File: src/rtl/ucode_pkg.sv
// Shared definitions for the microcode sequencer: opcodes, FSM states and
// instruction-word field helpers.
package ucode_pkg;

  localparam logic [2:0] OP_WAIT  = 3'b000;
  localparam logic [2:0] OP_JUMP  = 3'b001;
  localparam logic [2:0] OP_DJNZ  = 3'b010;
  localparam logic [2:0] OP_LDCNT = 3'b011;
  localparam logic [2:0] OP_HALT  = 3'b100;
  localparam logic [2:0] OP_CALL  = 3'b101;
  localparam logic [2:0] OP_RET   = 3'b110;
  localparam logic [2:0] OP_NOP   = 3'b111;

  typedef enum logic [1:0] {
    FETCH = 2'd0,
    EXEC  = 2'd1,
    WAIT  = 2'd2,
    HALT  = 2'd3
  } state_t;

  // Word layout, MSB->LSB: {pwm[N-1]..pwm[0], vec, opcode, arg}
  function automatic int instr_width(input int addr_w, input int out_w,
                                     input int pwm_ch, input int pwm_w);
    return pwm_ch * pwm_w + out_w + 3 + addr_w;
  endfunction

  function automatic int op_lsb(input int addr_w);
    return addr_w;
  endfunction

  function automatic int vec_lsb(input int addr_w);
    return addr_w + 3;
  endfunction

  function automatic int pwm_lsb(input int addr_w, input int out_w);
    return addr_w + 3 + out_w;
  endfunction

endpackage

File: src/rtl/ucode_prescaler.sv
// Wait-timer prescaler: counts 0..PRESCALE-1 while enabled and pulses o_tick
// on the cycle it wraps. Synchronous clear restarts the count at zero.
module ucode_prescaler #(
  parameter int PRESCALE = 1000
) (
  input  logic clk,
  input  logic rst_n,
  input  logic i_clr,
  input  logic i_en,
  output logic o_tick
);

  localparam int CNT_W = (PRESCALE > 1) ? $clog2(PRESCALE) : 1;
  localparam logic [CNT_W-1:0] LAST = CNT_W'(PRESCALE - 1);

  logic [CNT_W-1:0] r_cnt;

  assign o_tick = i_en && (r_cnt == LAST);

  always_ff @(posedge clk or negedge rst_n) begin
    if (!rst_n) begin
      r_cnt <= '0;
    end else if (i_clr) begin
      r_cnt <= '0;
    end else if (i_en) begin
      r_cnt <= (r_cnt == LAST) ? '0 : r_cnt + 1'b1;
    end
  end

endmodule

File: src/rtl/ucode_sequencer.sv
// Microcode sequencer driving LED vector and PWM duties from a synchronous ROM.
// Define UCODE_CALL_EN to enable single-level CALL/RET; otherwise they act as NOP.
module ucode_sequencer
  import ucode_pkg::*;
#(
  parameter int ADDR_W   = 9,
  parameter int OUT_W    = 12,
  parameter int PWM_CH   = 2,
  parameter int PWM_W    = 4,
  parameter int PRESCALE = 1000,
  localparam int INSTR_W = instr_width(ADDR_W, OUT_W, PWM_CH, PWM_W)
) (
  input  logic                     clk,
  input  logic                     rst_n,
  input  logic                     run,
  output logic                     rom_en,
  output logic [ADDR_W-1:0]        rom_addr,
  input  logic [INSTR_W-1:0]       rom_data,
  output logic [OUT_W-1:0]         vec,
  output logic [PWM_CH*PWM_W-1:0]  pwm,
  output logic [ADDR_W-1:0]        pc,
  output logic                     halted
);

  localparam int OP_LSB  = op_lsb(ADDR_W);
  localparam int VEC_LSB = vec_lsb(ADDR_W);
  localparam int PWM_LSB = pwm_lsb(ADDR_W, OUT_W);
  localparam int PWM_TOT = PWM_CH * PWM_W;
  localparam logic [ADDR_W-1:0] ONE = ADDR_W'(1);

  state_t              r_state;
  logic [ADDR_W-1:0]   r_pc;
  logic [OUT_W-1:0]    r_vec;
  logic [PWM_TOT-1:0]  r_pwm;
  logic [ADDR_W-1:0]   r_loop_cnt;
  logic [ADDR_W-1:0]   r_wait_cnt;
  logic [ADDR_W-1:0]   r_arg;
`ifdef UCODE_CALL_EN
  logic [ADDR_W-1:0]   r_ret_addr;
  logic [ADDR_W-1:0]   w_ret_next;
`endif

  state_t              w_state_next;
  logic [ADDR_W-1:0]   w_pc_next;
  logic [OUT_W-1:0]    w_vec_next;
  logic [PWM_TOT-1:0]  w_pwm_next;
  logic [ADDR_W-1:0]   w_loop_next;
  logic [ADDR_W-1:0]   w_wait_next;
  logic [ADDR_W-1:0]   w_arg_next;
  logic                w_presc_clr;
  logic                w_presc_en;
  logic                w_tick;

  logic [2:0]          w_op;
  logic [ADDR_W-1:0]   w_arg;
  logic [OUT_W-1:0]    w_rom_vec;
  logic [PWM_TOT-1:0]  w_rom_pwm;
  logic [ADDR_W-1:0]   w_pc_inc;
  logic [ADDR_W-1:0]   w_loop_dec;

  assign w_op      = rom_data[OP_LSB +: 3];
  assign w_arg     = rom_data[ADDR_W-1:0];
  assign w_rom_vec = rom_data[VEC_LSB +: OUT_W];
  assign w_pc_inc  = r_pc + ONE;
  assign w_loop_dec = r_loop_cnt - ONE;

  genvar gi;
  generate
    for (gi = 0; gi < PWM_CH; gi++) begin : g_pwm_field
      assign w_rom_pwm[gi*PWM_W +: PWM_W] = rom_data[PWM_LSB + gi*PWM_W +: PWM_W];
    end
  endgenerate

  ucode_prescaler #(
    .PRESCALE (PRESCALE)
  ) u_prescaler (
    .clk    (clk),
    .rst_n  (rst_n),
    .i_clr  (w_presc_clr),
    .i_en   (w_presc_en),
    .o_tick (w_tick)
  );

  // Gated by rst_n so the strobe is low for the whole reset, whatever run does.
  assign rom_en   = rst_n && run && (r_state == FETCH);
  assign rom_addr = r_pc;
  assign pc       = r_pc;
  assign vec      = r_vec;
  assign pwm      = r_pwm;
  assign halted   = (r_state == HALT);

  always_comb begin
    w_state_next = r_state;
    w_pc_next    = r_pc;
    w_vec_next   = r_vec;
    w_pwm_next   = r_pwm;
    w_loop_next  = r_loop_cnt;
    w_wait_next  = r_wait_cnt;
    w_arg_next   = r_arg;
    w_presc_clr  = 1'b0;
    w_presc_en   = 1'b0;
`ifdef UCODE_CALL_EN
    w_ret_next   = r_ret_addr;
`endif
    case (r_state)
      FETCH: begin
        if (run) w_state_next = EXEC;
      end
      EXEC: begin
        w_vec_next   = w_rom_vec;
        w_pwm_next   = w_rom_pwm;
        w_arg_next   = w_arg;
        w_state_next = FETCH;
        case (w_op)
          OP_WAIT: begin
            if (w_arg == '0) begin
              w_pc_next = w_pc_inc;
            end else begin
              w_presc_clr  = 1'b1;
              w_wait_next  = '0;
              w_state_next = WAIT;
            end
          end
          OP_JUMP:  w_pc_next = w_arg;
          OP_LDCNT: begin
            w_loop_next = w_arg;
            w_pc_next   = w_pc_inc;
          end
          OP_DJNZ: begin
            if (r_loop_cnt != '0) begin
              w_loop_next = w_loop_dec;
              w_pc_next   = (w_loop_dec != '0) ? w_arg : w_pc_inc;
            end else begin
              w_pc_next = w_pc_inc;
            end
          end
          OP_HALT:  w_state_next = HALT;
`ifdef UCODE_CALL_EN
          OP_CALL: begin
            w_ret_next = w_pc_inc;
            w_pc_next  = w_arg;
          end
          OP_RET:   w_pc_next = r_ret_addr;
`endif
          default:  w_pc_next = w_pc_inc;
        endcase
      end
      WAIT: begin
        w_presc_en = 1'b1;
        if (w_tick) begin
          w_wait_next = r_wait_cnt + ONE;
          // Last tick of the wait: arg ticks of PRESCALE cycles have elapsed.
          if (r_wait_cnt == r_arg - ONE) begin
            w_pc_next    = w_pc_inc;
            w_state_next = FETCH;
          end
        end
      end
      HALT: begin
        w_state_next = HALT;
      end
      default: w_state_next = FETCH;
    endcase
  end

  always_ff @(posedge clk or negedge rst_n) begin
    if (!rst_n) begin
      r_state    <= FETCH;
      r_pc       <= '0;
      r_vec      <= '0;
      r_pwm      <= '0;
      r_loop_cnt <= '0;
      r_wait_cnt <= '0;
      r_arg      <= '0;
    end else begin
      r_state    <= w_state_next;
      r_pc       <= w_pc_next;
      r_vec      <= w_vec_next;
      r_pwm      <= w_pwm_next;
      r_loop_cnt <= w_loop_next;
      r_wait_cnt <= w_wait_next;
      r_arg      <= w_arg_next;
    end
  end

`ifdef UCODE_CALL_EN
  always_ff @(posedge clk or negedge rst_n) begin
    if (!rst_n) r_ret_addr <= '0;
    else        r_ret_addr <= w_ret_next;
  end
`endif

endmodule

File: config.mk
export PLATFORM = asap7
export DESIGN_NAME = ucode_sequencer
export DESIGN_NICKNAME = d
export VERILOG_FILES = /design/src/rtl/ucode_pkg.sv /design/src/rtl/ucode_prescaler.sv /design/src/rtl/ucode_sequencer.sv
export SDC_FILE = /design/constraint.sdc
export NUM_CORES = 1
export LEC_CHECK = 0
export ABC_AREA = 1
export BUFFER_PORTS_ARGS = -buffer_cell BUFx2_ASAP7_75t_R
export CAP_MARGIN = 20
export CORE_MARGIN = 1
export CORE_UTILIZATION = 25
export CORNER = TC
export DETAILED_ROUTE_END_ITERATION = 12
export PLACE_DENSITY = 0.49
export SYNTH_ARGS = -nofsm -noshare
export SYNTH_HDL_FRONTEND = slang
export SYNTH_SLANG_ARGS = --single-unit
File: constraint.sdc
# times in ps, capacitances in fF
create_clock -name clk -period 615 [get_ports clk]
set_clock_uncertainty 15 [all_clocks]
set_input_delay 30.75 -clock clk [delete_from_list [all_inputs] [get_ports clk]]
set_output_delay 30.75 -clock clk [all_outputs]
set_load 1 [all_outputs]
[After elaboration in Yosys (flattened, before gate mapping)]
Index checks and enable logic that the tools add are counted.
Widths: inputs -> output; s select.
Word-level totals
  flip-flop bits (word level): 68
  output and inout bits: 40
  word-level logic and storage cells: 71
Cells by class
  add/subtract/negate cells: 5
  equal/unequal tests: 17
  muxes and demuxes: 26
  reductions and logical operators: 15
Operators by type and width (count)
  $mux 9: 9
  $pmux 9 s2: 3
  $pmux 9 s4: 1
  $mux 10: 3
  $add 9x1->9 const B: 2
  $reduce_bool 9->1: 2
  $sub 9x1->9 const B: 2
  $add 10x1->10 const B: 1
  $eq 10x10->1 const B: 1
  $ne 2x2->1 const B: 5
  $eq 9x9->1: 1
  $logic_not 9->1: 1
  $mux 2: 4
  $pmux 2 s4: 1
  $eq 3x2->1 const B: 2
  $reduce_and 3->1: 2
  $reduce_bool 2->1: 3
  $reduce_and 5->1: 1
  $eq 2x2->1 const B: 2
  $mux 1: 4
  $ne 2x1->1 const B: 2
  $pmux 2 s2: 1
  $reduce_and 4->1: 1
  $eq 3x1->1 const B: 1
  6 further kinds: 8

[Logic depth before layout (Yosys ltp)]
Gate-level depths: netlist (run 1).
  word-level depth: 6
  gate-level depth with buffers: 13
  gate-level depth less buffers: 13

[Hierarchy]
Synthesis (run 1) repeated with hierarchy kept, for this count alone.
Second synthesis, totals
  cell total of the unflattened synthesis: 542
  area, all modules: 70.057 um^2
By module, submodules not included
  ucode_sequencer: instances 1, cells each 466, area each 59.997 um^2, seq. area each 21.987 um^2
  ucode_prescaler: instances 1, cells each 76, area each 10.060 um^2, seq. area each 3.791 um^2

[Worst setup path after synthesis (run 1)]
OpenSTA, ideal clock, no wires.
  kind: reg-to-reg
  start: reg r_loop_cnt[1]
  end: reg r_pc[8], in the netlist pc[8]
  library setup time: 28.6 ps
  arrival time: 317.0 ps
  data required time: 571.4 ps
  path slack: 254.4 ps
  stages on the path, launching flop included: 11
  buffers on the path: 0
  period minus slack after synthesis: 360.6 ps
  path through: DFFASRHQNx1 > NAND2x2 > NOR2x2 > NAND2x2 > XOR2x2 > OAI21x1 > INVx6 > AO21x1 > OAI21x1 > AOI21x1 > OAI21x1
Between the ends
  longest elaborated chain between the ends: 6
Ends and longest elaborated chain
  from (decl): RTL line ucode_sequencer.sv:35  | logic [ADDR_W-1:0] r_loop_cnt;
  from (signal assigned): RTL line ucode_sequencer.sv:180  | r_loop_cnt <= w_loop_next;
  $sub 9x1->9: RTL line ucode_sequencer.sv:65  | assign w_loop_dec = r_loop_cnt - ONE;
  $reduce_bool 9->1: RTL line ucode_sequencer.sv:132  | w_pc_next = (w_loop_dec != '0) ? w_arg : w_pc_inc;
  $mux 9: RTL line ucode_sequencer.sv:132
  $mux 9 (*): RTL line ucode_sequencer.sv:130  | if (r_loop_cnt != '0) begin
  $pmux 9 s4 (*): RTL line ucode_sequencer.sv:114  | case (w_op)
  $pmux 9 s2 (*): RTL line ucode_sequencer.sv:105  | case (r_state)
  to (signal assigned): RTL line ucode_sequencer.sv:177  | r_pc <= w_pc_next;
  to (decl): RTL line ucode_sequencer.sv:32  | logic [ADDR_W-1:0] r_pc;
Every way passes the cells marked *; elsewhere a longest branch is shown, timed or not.
A chain may end at the register's enable or synchronous reset.

[Final worst setup path (run 1)]
  start: reg r_state[0]
  end: reg r_pc[2], in the netlist pc[2]
Between the ends
  longest elaborated chain between the ends: 5
Ends and longest elaborated chain
  from (decl): RTL line ucode_sequencer.sv:31  | state_t r_state;
  from (signal assigned): RTL line ucode_sequencer.sv:176  | r_state <= w_state_next;
  $eq 2x2->1: RTL line ucode_sequencer.sv:105
  $mux 1: RTL line ucode_sequencer.sv:105
  $logic_and 1x1->1: RTL line ucode_prescaler.sv:18  | assign o_tick = i_en && (r_cnt == LAST);
  $ne 2x1->1 (no source line)
  $reduce_and 5->1 (no source line)
Several ways; a longest one is shown, not always the timed one.

==> impl_metrics.py, run 1 <==
metrics = {
    "run_status": {
        "status": "completed",
    },
    "route": {
        "ant_nets": 0,
        "drc": 0,
        "vias": 4999,
        "routed_wl_microns": 1446,
        "drt_iter0_markers": 108,
        "wl_m4_microns": 56,
        "drt_pass1_iterations": 3,
        "route.m3.wl_microns": 710,
        "via_per_inst": 5.867,
        "routedWlPerCell_microns": 1.697,
        "m2_length_microns": 606,
    },
    "die": {
        "coreArea_sq_um": 264.2,
        "rows": 60,
        "start_util": 0.2534,
        "die_area_sq_um": 337.2,
        "ios": 75,
        "fp.dieH_microns": 18.36,
        "dieWidth_microns": 18.36,
    },
    "worst_setup_path": {
        "worst-path-max-fanout": 15,
        "critPathLaunch": "r_state[0]",
        "worst_setup_path_start_kind": "flip-flop",
        "r2r-start": "r_state[0]",
        "reg2reg_depth": 8,
        "setup.worst_path.end_class": "flip-flop",
        "critPathRequiredTime_ps": 645,
        "crit_type": "flip-flop to flip-flop",
        "critPathArrivalTime_ps": 465,
    },
    "placed_design": {
        "gp_congestion": 0.5298,
        "pre_cts_ws_ps": 174.9,
        "dp_hpwl_microns": 1050,
        "place.port_buffers": 74,
        "placed_area_sq_um": 77.29,
    },
    "timing": {
        "slew_violations": 0,
        "setup_violations": 0,
        "min_period_ps": 435.4,
        "tns_ps": 0,
        "tightest_slew_ps": 224.5,
        "fin_crit_sh": 0.7079,
        "finalHoldViolCount": 0,
        "rsz0062_at_grt": "false",
        "maxSlewHeadroom": 0.2984,
        "fmax_ghz": 2.297,
        "setup_ws_ps": 179.6,
    },
    "cts": {
        "cts_root_buf": "BUFx4",
        "clkTransAtPathRegs_ps": 24,
        "cts-htree-levels": 3,
        "clk_latency_ps": 65,
        "clk_path_buf_depth": 2,
        "cts_tree": "done",
        "cts-buffers-inserted": 9,
        "cts_setup_buffers": 0,
        "cts.sinks": 68,
    },
    "yosys": {
        "async_flop_share": 1.000,
        "synth_ff_type": "DFFASRHQNx1",
        "synth_xor_area_frac": 0.06032,
        "yosysSeqAreaShare": 0.3850,
        "synth.area.top_cells": "DFFASRHQNx1 (39%), NOR2x1 (10%), AO21x1 (8.0%), OAI21x1 (6.1%), INVx1 (5.0%)",
        "yosys.area_share.adder": 0,
        "synthSimpleGateAreaFrac": 0.2546,
        "synthMostInstantiatedCell": "NOR2x1",
        "synth_area_sq_um": 66.95,
        "syn_avg_cell_area_sq_um": 0.1292,
        "synth_compound_area_frac": 0.2217,
        "synth_common_cells": "NOR2x1 (79), INVx1 (77), DFFASRHQNx1 (68), AO21x1 (61), NAND2x1 (36)",
        "ys_types": 32,
        "ys_ff_latch": 68,
        "yosysTopAreaCellShare": 0.3850,
        "syn_inst": 518,
        "synth_top_area_cell": "DFFASRHQNx1",
        "synth_comb_area_leader": "simple AND/OR/NAND/NOR gates",
        "yosysWarnings": 1,
    },
    "global_route": {
        "grt_pass1_wl_microns": 2283,
        "grt_usage": 0.05227,
        "overflow": 0,
        "grt_max_degree": 68,
        "grt_pass1_vias": 4614,
    },
    "pwr": {
        "finalPower_w": 0.0008020,
        "p_leak_nw": 56.64,
        "max-vdd-ir-drop_mv": 2.107,
        "power_density_nw_per_um2": 9484,
    },
    "final_layout": {
        "fin_util": 0.3201,
        "n_antenna_cell": 0,
        "fin_area_sq_um": 84.56,
        "syn_to_final_growth_pct": 26.31,
        "layout-drive-gt1-share": 0.3279,
        "nNetsFinal": 762,
    },
    "min_path": {
        "holdCritPathClass": "input pin to async pin",
    },
    "run": {
        "timing.max_cap.violations": 0,
    },
}
state kept, by name, indices dropped and copies added (netlist names):
| name | flops |
|---|---|
| r_loop_cnt | 9 |
| r_state | 2 |
| pc | 9 |
| vec | 12 |
| r_arg | 9 |
| pwm | 8 |
| u_prescaler.r_cnt | 10 |
| r_wait_cnt | 9 |
metal layers:
layer,vias up,track usage,share of wire
M1,2002,-,-
M2,2787,0.1204,0.42
M3,138,0.1010,0.49
M4,72,0.01580,0.039
M5,0,0.01974,0.050
M6,0,0,0
M7,-,0,0
cell usage in the layout, fill, tap and decap left out, types with 3 or more instances in the layout:
cell type / instances
NAND2x1: 36
AND2x2: 19
DFFASRHQNx1: 68
OA22x2: 7
OA21x2: 10
TIEHIx1: 68
AO21x1: 61
NAND2x2: 5
BUFx2: 153
OR3x1: 10
NOR2x1: 79
INVx1: 77
AND4x1: 4
BUFx4: 9
NOR3x1: 4
AND3x1: 17
NOR2x2: 3
XOR2x2: 20
AOI21x1: 22
NAND3x1: 4
XNOR2x2: 3
OAI21x1: 35
through the flow:
stage	cells	hold slack, ps
after floorplan	585	-5.413
after global placement	759	10.25
after detailed placement	759	9.751
after CTS	838	0.1013
after global routing	852	0.03041
final	852	3.038
critical path, cell delays in order (launching register included):
cell         delay [ps]
DFFASRHQNx1          78
INVx1                27
NOR2x1               53
INVx1                86
AO21x1               39
NOR2x1               21
INVx1                57
OAI21x1              22
OAI21x1              12
cells by family (layout without fill, tap and decap cells):
group / count (synthesis) / in the layout
simple gates: 182 / 182
compound gates: 141 / 141
buf+inv: 101 / 248
flops: 68 / 68
xor+xnor: 25 / 25
other cells: 1 / 68
path summary, 6_finish.rpt:
path                                        endpoint  slack (ps)
worst max-delay path                           pc[2]         180
worst min register to register  u_prescaler.r_cnt[1]          52
max in group asynchronous                     vec[1]         474
worst min-delay path            u_prescaler.r_cnt[9]           3
worst max register to register                 pc[2]         180
min in group clk                              pwm[1]           4
layout make-up:
type,instances,area [sq um]
tie,68,2.974
fill,1356,179.6
timing repair buffer,153,11.18
clock inverter,3,0.2479
tap,120,3.499
sequential,68,25.78
clock buffer,13,1.414
multi-input combinational,348,35.93
inverter,79,3.543
power by group:
part | switching, W | internal [W] | leakage (nW)
clock | 0.0000496 | 0.0000424 | 1.97
sequential | 0.0000704 | 0.000206 | 11.2
combinational | 0.000233 | 0.000200 | 43.5
timing repair:
action	4_1_cts	5_1_grt
endpoints found under the setup margin	0	0
hold buffers	63	14
gates resized for setup	0	0
endpoints found under the hold margin	34	14
Note: power is estimated with default switching activity, not from simulation.
==> run 2, diff against run 1 <==
--- a/config.mk
+++ b/config.mk
@@ -5,14 +5,14 @@
 export SDC_FILE = /design/constraint.sdc
 export NUM_CORES = 1
 export LEC_CHECK = 0
-export ABC_AREA = 1
+export ABC_AREA = 0
 export BUFFER_PORTS_ARGS = -buffer_cell BUFx2_ASAP7_75t_R
 export CAP_MARGIN = 20
 export CORE_MARGIN = 1
 export CORE_UTILIZATION = 25
 export CORNER = TC
 export DETAILED_ROUTE_END_ITERATION = 12
-export PLACE_DENSITY = 0.49
+export PLACE_DENSITY = 0.51
 export SYNTH_ARGS = -nofsm -noshare
 export SYNTH_HDL_FRONTEND = slang
 export SYNTH_SLANG_ARGS = --single-unit
==> constraint.sdc (replaced) <==
# times in ps, capacitances in fF
create_clock -name clk -period 380 [get_ports clk]
set_clock_uncertainty 15 [all_clocks]
set_input_delay 19 -clock clk [delete_from_list [all_inputs] [get_ports clk]]
set_output_delay 19 -clock clk [all_outputs]
set_load 1 [all_outputs]
==> impl_metrics.py, run 2 <==
metrics = {
    "worst_setup_path": {
        "r2r-end": "pc[2]",
        "r2r-start": "u_prescaler.r_cnt[7]",
        "crit_type": "flip-flop to flip-flop",
        "setup.worst_path.end_class": "flip-flop",
        "reg2reg_depth": 7,
        "critPathArrivalTime_ps": 396,
        "worst-path-max-fanout": 7,
        "critPathRequiredTime_ps": 410,
        "worst_setup_path_start_kind": "flip-flop",
        "reg2reg_slack_ps": 14,
    },
    "yosys": {
        "synth.area.top_cells": "DFFASRHQNx1 (42%), AO21x1 (7.6%), AND3x1 (7.0%), BUFx2 (3.4%), XNOR2x2 (3.4%)",
        "yosysTopAreaCellShare": 0.4205,
        "synth_top_area_cell": "DFFASRHQNx1",
        "async_flop_share": 1.000,
        "ys_types": 33,
        "synth_ff_type": "DFFASRHQNx1",
        "ys_ff_latch": 68,
        "synth_common_cells": "DFFASRHQNx1 (68), AO21x1 (53), AND3x1 (49), INVx1 (43), BUFx2 (29)",
        "synthMostInstantiatedCell": "DFFASRHQNx1",
        "yosysSeqAreaShare": 0.4205,
        "yosysWarnings": 1,
        "syn_inst": 444,
        "synth_area_sq_um": 61.31,
        "syn_avg_cell_area_sq_um": 0.1381,
    },
    "die": {
        "coreArea_sq_um": 240.2,
        "start_util": 0.2553,
        "die_area_sq_um": 311.9,
        "ios": 75,
        "dieWidth_microns": 17.66,
        "rows": 57,
        "fp.dieH_microns": 17.66,
    },
    "run_status": {
        "status": "completed",
    },
    "pwr": {
        "seqPwrFrac": 0.347,
        "swShare": 0.3746,
        "finalPower_w": 0.001024,
        "max-vdd-ir-drop_mv": 2.564,
        "power_density_nw_per_um2": 12810,
        "combinationalPowerShare": 0.501,
        "p_int_w": 0.0006405,
        "p_sw_w": 0.0003836,
        "pwr-share-clk": 0.153,
        "p_leak_nw": 57.71,
    },
    "timing": {
        "slew_violations": 0,
        "rsz0062_at_grt": "false",
        "tns_ps": 0,
        "finalHoldViolCount": 0,
        "hold-worst-slack_ps": 2.379,
        "tightest_slew_ps": 218.2,
        "fmax_ghz": 2.731,
        "setup_ws_ps": 13.80,
        "min_period_ps": 366.2,
        "fin_crit_sh": 0.9637,
        "maxSlewHeadroom": 0.3181,
        "setup_violations": 0,
    },
    "final_layout": {
        "n_antenna_cell": 0,
        "largest_register_ffs": 12,
        "final_cell_mix": "BUFx2 (147), DFFASRHQNx1 (68), TIEHIx1 (68)",
        "layout-drive-gt1-share": 0.3982,
        "layout_commonest_cell": "BUFx2",
        "syn_to_final_growth_pct": 30.42,
        "nNetsFinal": 698,
    },
    "min_path": {
        "min_path_cells": 5,
        "holdCritPathClass": "input pin to flip-flop",
        "holdPathEnd": "r_loop_cnt[6]",
        "hold_start": "rom_data[6]",
    },
    "cts": {
        "cts-buffers-inserted": 9,
        "clk_latency_ps": 64,
        "cts_root_buf": "BUFx4",
        "cts_tree": "done",
        "clk_path_buf_depth": 2,
        "clkTransAtPathRegs_ps": 24,
        "cts.sinks": 68,
        "cts-htree-levels": 3,
    },
    "route": {
        "drt_iter0_markers": 153,
        "via_per_inst": 6.546,
        "ant_nets": 0,
        "drt_pass1_iterations": 3,
        "wl_m4_microns": 100,
        "drc": 0,
        "route.m3.wl_microns": 771,
        "vias": 5119,
        "highest_layer": "M5",
        "m2_length_microns": 594,
        "routed_wl_microns": 1521,
        "routedWlPerCell_microns": 1.945,
    },
    "placed_design": {
        "gp_congestion": 0.5079,
        "place.port_buffers": 74,
        "dp_hpwl_microns": 1075,
        "pre_cts_ws_ps": 14.74,
    },
    "global_route": {
        "overflow": 0,
        "grt_pass1_wl_microns": 2357,
        "grt_pass1_vias": 4803,
        "grt_max_degree": 69,
        "grt_usage": 0.05950,
    },
    "run": {
        "timing.max_cap.violations": 0,
    },
}
[run 2: changes by cell type after synthesis, sizes merged, moves of 17 or more]
cell	before	now
NAND2	41	9
OR2	0	17
OAI21	35	9
NOR2	82	15
AND3	18	49
INV	79	43
[run 2: repair_timing]
action                    CTS  global route
resized for setup           0             0
setup buffers               0             0
hold buffers               65             7
hold endpoints to repair   49             7
[run 2: power by group through the flow]
stage / Sequential [W] / Combinational (W) / Clock, W
after global routing: 0.000361 / 0.000538 / 0.000166
after global placement: 0.000361 / 0.000495 / 0
after detailed placement: 0.000361 / 0.000498 / 0
final: 0.000355 / 0.000513 / 0.000156
after floorplan: 0.000363 / 0.000358 / 0
after CTS: 0.000356 / 0.000514 / 0.000159
[run 2: worst max-delay path by stage]
stage                         startpoint    end  slack [ps]  depth (start not counted)
floorplan                       r_arg[2]  pc[7]           7                          7
global placement    u_prescaler.r_cnt[7]  pc[3]          24                          7
finish              u_prescaler.r_cnt[7]  pc[2]          14                          7
global route        u_prescaler.r_cnt[7]  pc[2]           5                          7
detailed placement  u_prescaler.r_cnt[7]  pc[3]          15                          7
CTS                 u_prescaler.r_cnt[7]  pc[2]          16                          7
[run 2: per-layer routing]
layer,vias up,track usage
M3,271,0.1238
M6,0,0
M7,-,0
M5,0,0.01555
M2,2860,0.1320
M1,1927,-
M4,61,0.01808
[run 2: final cells by class]
cell class	instances	area [sq um]
tie cells	68	2.974
multi-input cells	300	31.17
clock buffers	12	1.400
well taps	114	3.324
inverters	43	1.881
flip-flops and latches	68	25.78
clock inverters	4	0.3645
repair buffers	173	13.06
fillers	1156	160.2
[run 2: cells by family after synthesis]
kind of cell	count (synthesis)	synth area share
compound gates	112	0.1936
xor+xnor	26	0.06825
buf+inv	75	0.07039
flops	68	0.4205
other cells	1	0.0007134
simple gates	162	0.2466
[run 2: per-stage QoR]
step	area [sq um]	util	cells
2_1_floorplan	64.24	-	511
3_3_place_gp	72.94	0.3037	694
3_5_place_dp	72.94	0.3037	694
4_1_cts	79.45	0.3308	775
5_1_grt	79.96	0.3329	782
6_report	79.96	0.3329	782
[run 2: worst max-delay path, cell delays in order, from the launching register on]
cell and delay [ps]:
DFFASRHQNx1 75, OR4x1 43, OR4x1 48, AO21x1 27
OR4x1 58, BUFx3 33, OA211x2 33, AOI21x1 14
==> run 3, diff against run 2 <==
--- a/config.mk
+++ b/config.mk
@@ -13,6 +13,7 @@
 export CORNER = TC
 export DETAILED_ROUTE_END_ITERATION = 12
 export PLACE_DENSITY = 0.51
+export SETUP_SLACK_MARGIN = 40.0
 export SYNTH_ARGS = -nofsm -noshare
 export SYNTH_HDL_FRONTEND = slang
 export SYNTH_SLANG_ARGS = --single-unit
==> impl_metrics.py, run 3 (same netlist as run 2, synthesis figures left out) <==
metrics = {
    "worst_setup_path": {
        "critPathRequiredTime_ps": 412,
        "worst-path-max-fanout": 7,
        "r2r-start": "r_arg[2]",
        "crit_type": "flip-flop to flip-flop",
        "critPathLaunch": "r_arg[2]",
        "setup.worst_path.end_class": "flip-flop",
        "worst_setup_path_start_kind": "flip-flop",
        "critPathArrivalTime_ps": 386,
    },
    "cts": {
        "cts_root_buf": "BUFx4",
        "cts-buffers-inserted": 9,
        "cts-htree-levels": 3,
        "cts.sinks": 68,
        "clk_path_buf_depth": 2,
        "clk_latency_ps": 65,
        "cts_tree": "done",
        "clkTransAtPathRegs_ps": 25,
    },
    "global_route": {
        "overflow": 0,
        "grt_usage": 0.06129,
        "grt_pass1_wl_microns": 2411,
        "grt_pass1_vias": 4896,
        "grt_max_degree": 69,
    },
    "placed_design": {
        "gp_congestion": 0.5418,
        "pre_cts_ws_ps": 10.11,
        "place.port_buffers": 74,
        "dp_hpwl_microns": 1066,
    },
    "die": {
        "ios": 75,
        "fp.dieH_microns": 17.66,
        "die_area_sq_um": 311.9,
        "dieWidth_microns": 17.66,
        "start_util": 0.2553,
        "coreArea_sq_um": 240.2,
        "rows": 57,
    },
    "route": {
        "routed_wl_microns": 1540,
        "drt_iter0_markers": 154,
        "ant_nets": 0,
        "drc": 0,
        "vias": 5112,
        "drt_pass1_iterations": 4,
        "via_per_inst": 6.390,
        "routedWlPerCell_microns": 1.925,
    },
    "min_path": {
        "holdCritPathClass": "input pin to async pin",
    },
    "timing": {
        "min_period_ps": 354.1,
        "fmax_ghz": 2.824,
        "rsz0062_at_grt": "true",
        "maxSlewHeadroom": 0.5041,
        "tightest_slew_ps": 158.7,
        "hold-worst-slack_ps": -2.277,
        "tns_ps": 0,
        "finalHoldViolCount": 7,
        "setup_violations": 0,
        "slew_violations": 0,
        "setup_ws_ps": 25.89,
        "fin_crit_sh": 0.9319,
    },
    "final_layout": {
        "syn_to_final_growth_pct": 33.53,
        "n_antenna_cell": 0,
        "nNetsFinal": 716,
        "layout-drive-gt1-share": 0.4184,
        "final_cell_mix": "BUFx2 (153), DFFASRHQNx1 (68), TIEHIx1 (68)",
        "layout_commonest_cell": "BUFx2",
        "largest_register_ffs": 12,
        "n_fill_cell": 1153,
    },
    "pwr": {
        "combinationalPowerShare": 0.504,
        "seqPwrFrac": 0.351,
        "p_sw_w": 0.0003894,
        "p_int_w": 0.0006384,
        "p_leak_nw": 60.92,
        "swShare": 0.3789,
        "pwr-share-clk": 0.145,
        "power_density_nw_per_um2": 12560,
        "max-vdd-ir-drop_mv": 2.656,
    },
    "run_status": {
        "status": "finished with violations",
        "violations": "hold timing",
    },
    "run": {
        "timing.max_cap.violations": 0,
    },
}
run 3: per-layer routing:
layer  vias up  wire length, microns  global-route usage
M1        1964                     -                   -
M2        2875                   597              0.1348
M3         214                   795              0.1277
M4          59                    95             0.01719
M5           0                    52             0.01845
M6           0                     0                   0
M7           -                     0                   0
run 3: metrics by stage:
stage / cells / hold slack (ps) / instance area, sq um / power [W] / util
after CTS: 793 / 0.06696 / 81.24 / 0.001031 / 0.3383
final: 800 / -2.277 / 81.87 / 0.001028 / 0.3409
after detailed placement: 692 / 36.21 / 72.94 / 0.0008513 / 0.3037
after global placement: 692 / 35.42 / 72.94 / 0.0008486 / 0.3037
after floorplan: 511 / -17.16 / 64.47 / 0.0007239 / -
after global routing: 800 / 0.07370 / 81.87 / 0.001072 / 0.3409
run 3: area by class of cell:
cell class                      instances  area [sq um]  area share
Multi-Input combinational cell        300         31.38      0.3833
Timing Repair Buffer                  191         14.65      0.1790
Inverter                               43         1.881     0.02297
Clock inverter                          6        0.7582    0.009261
Tie cell                               68         2.974     0.03633
Tap cell                              114         3.324     0.04061
Clock buffer                           10         1.123     0.01371
Sequential cell                        68         25.78      0.3149
run 3: worst paths after layout:
kind	end	slack [ps]	cells after the start
setup / recovery	pc[1]	26	7
hold / removal	pc[2]	-2	4
setup reg to reg	pc[1]	26	7
hold reg to reg	vec[11]	55	2
max in group asynchronous	pc[7]	294	4
min in group clk	pc[1]	0.06	5
run 3: power by group through the flow:
| stage | registers, W | clock network, W | logic, W |
|---|---|---|---|
| CTS | 0.000361 | 0.000152 | 0.000518 |
| detailed placement | 0.000370 | 0 | 0.000481 |
| global placement | 0.000369 | 0 | 0.000480 |
| finish | 0.000360 | 0.000149 | 0.000518 |
| floorplan | 0.000365 | 0 | 0.000359 |
| global route | 0.000366 | 0.000159 | 0.000547 |
run 3: critical path, stage by stage, from the launching register on:
cell and delay, ps:
DFFASRHQNx1 80, AND5x2 45, AND4x1 32, XNOR2x2 35, OR4x2 56, BUFx6f 25, OA211x2 33, AOI21x1 14
run 3: what timing repair did:
item	CTS	global route
setup buffers	10	3
setup endpoints to repair	12	16
hold buffers	75	4
pin swaps	14	8
hold endpoints to repair	110	4
resized for setup	3	2
gates cloned	0	0
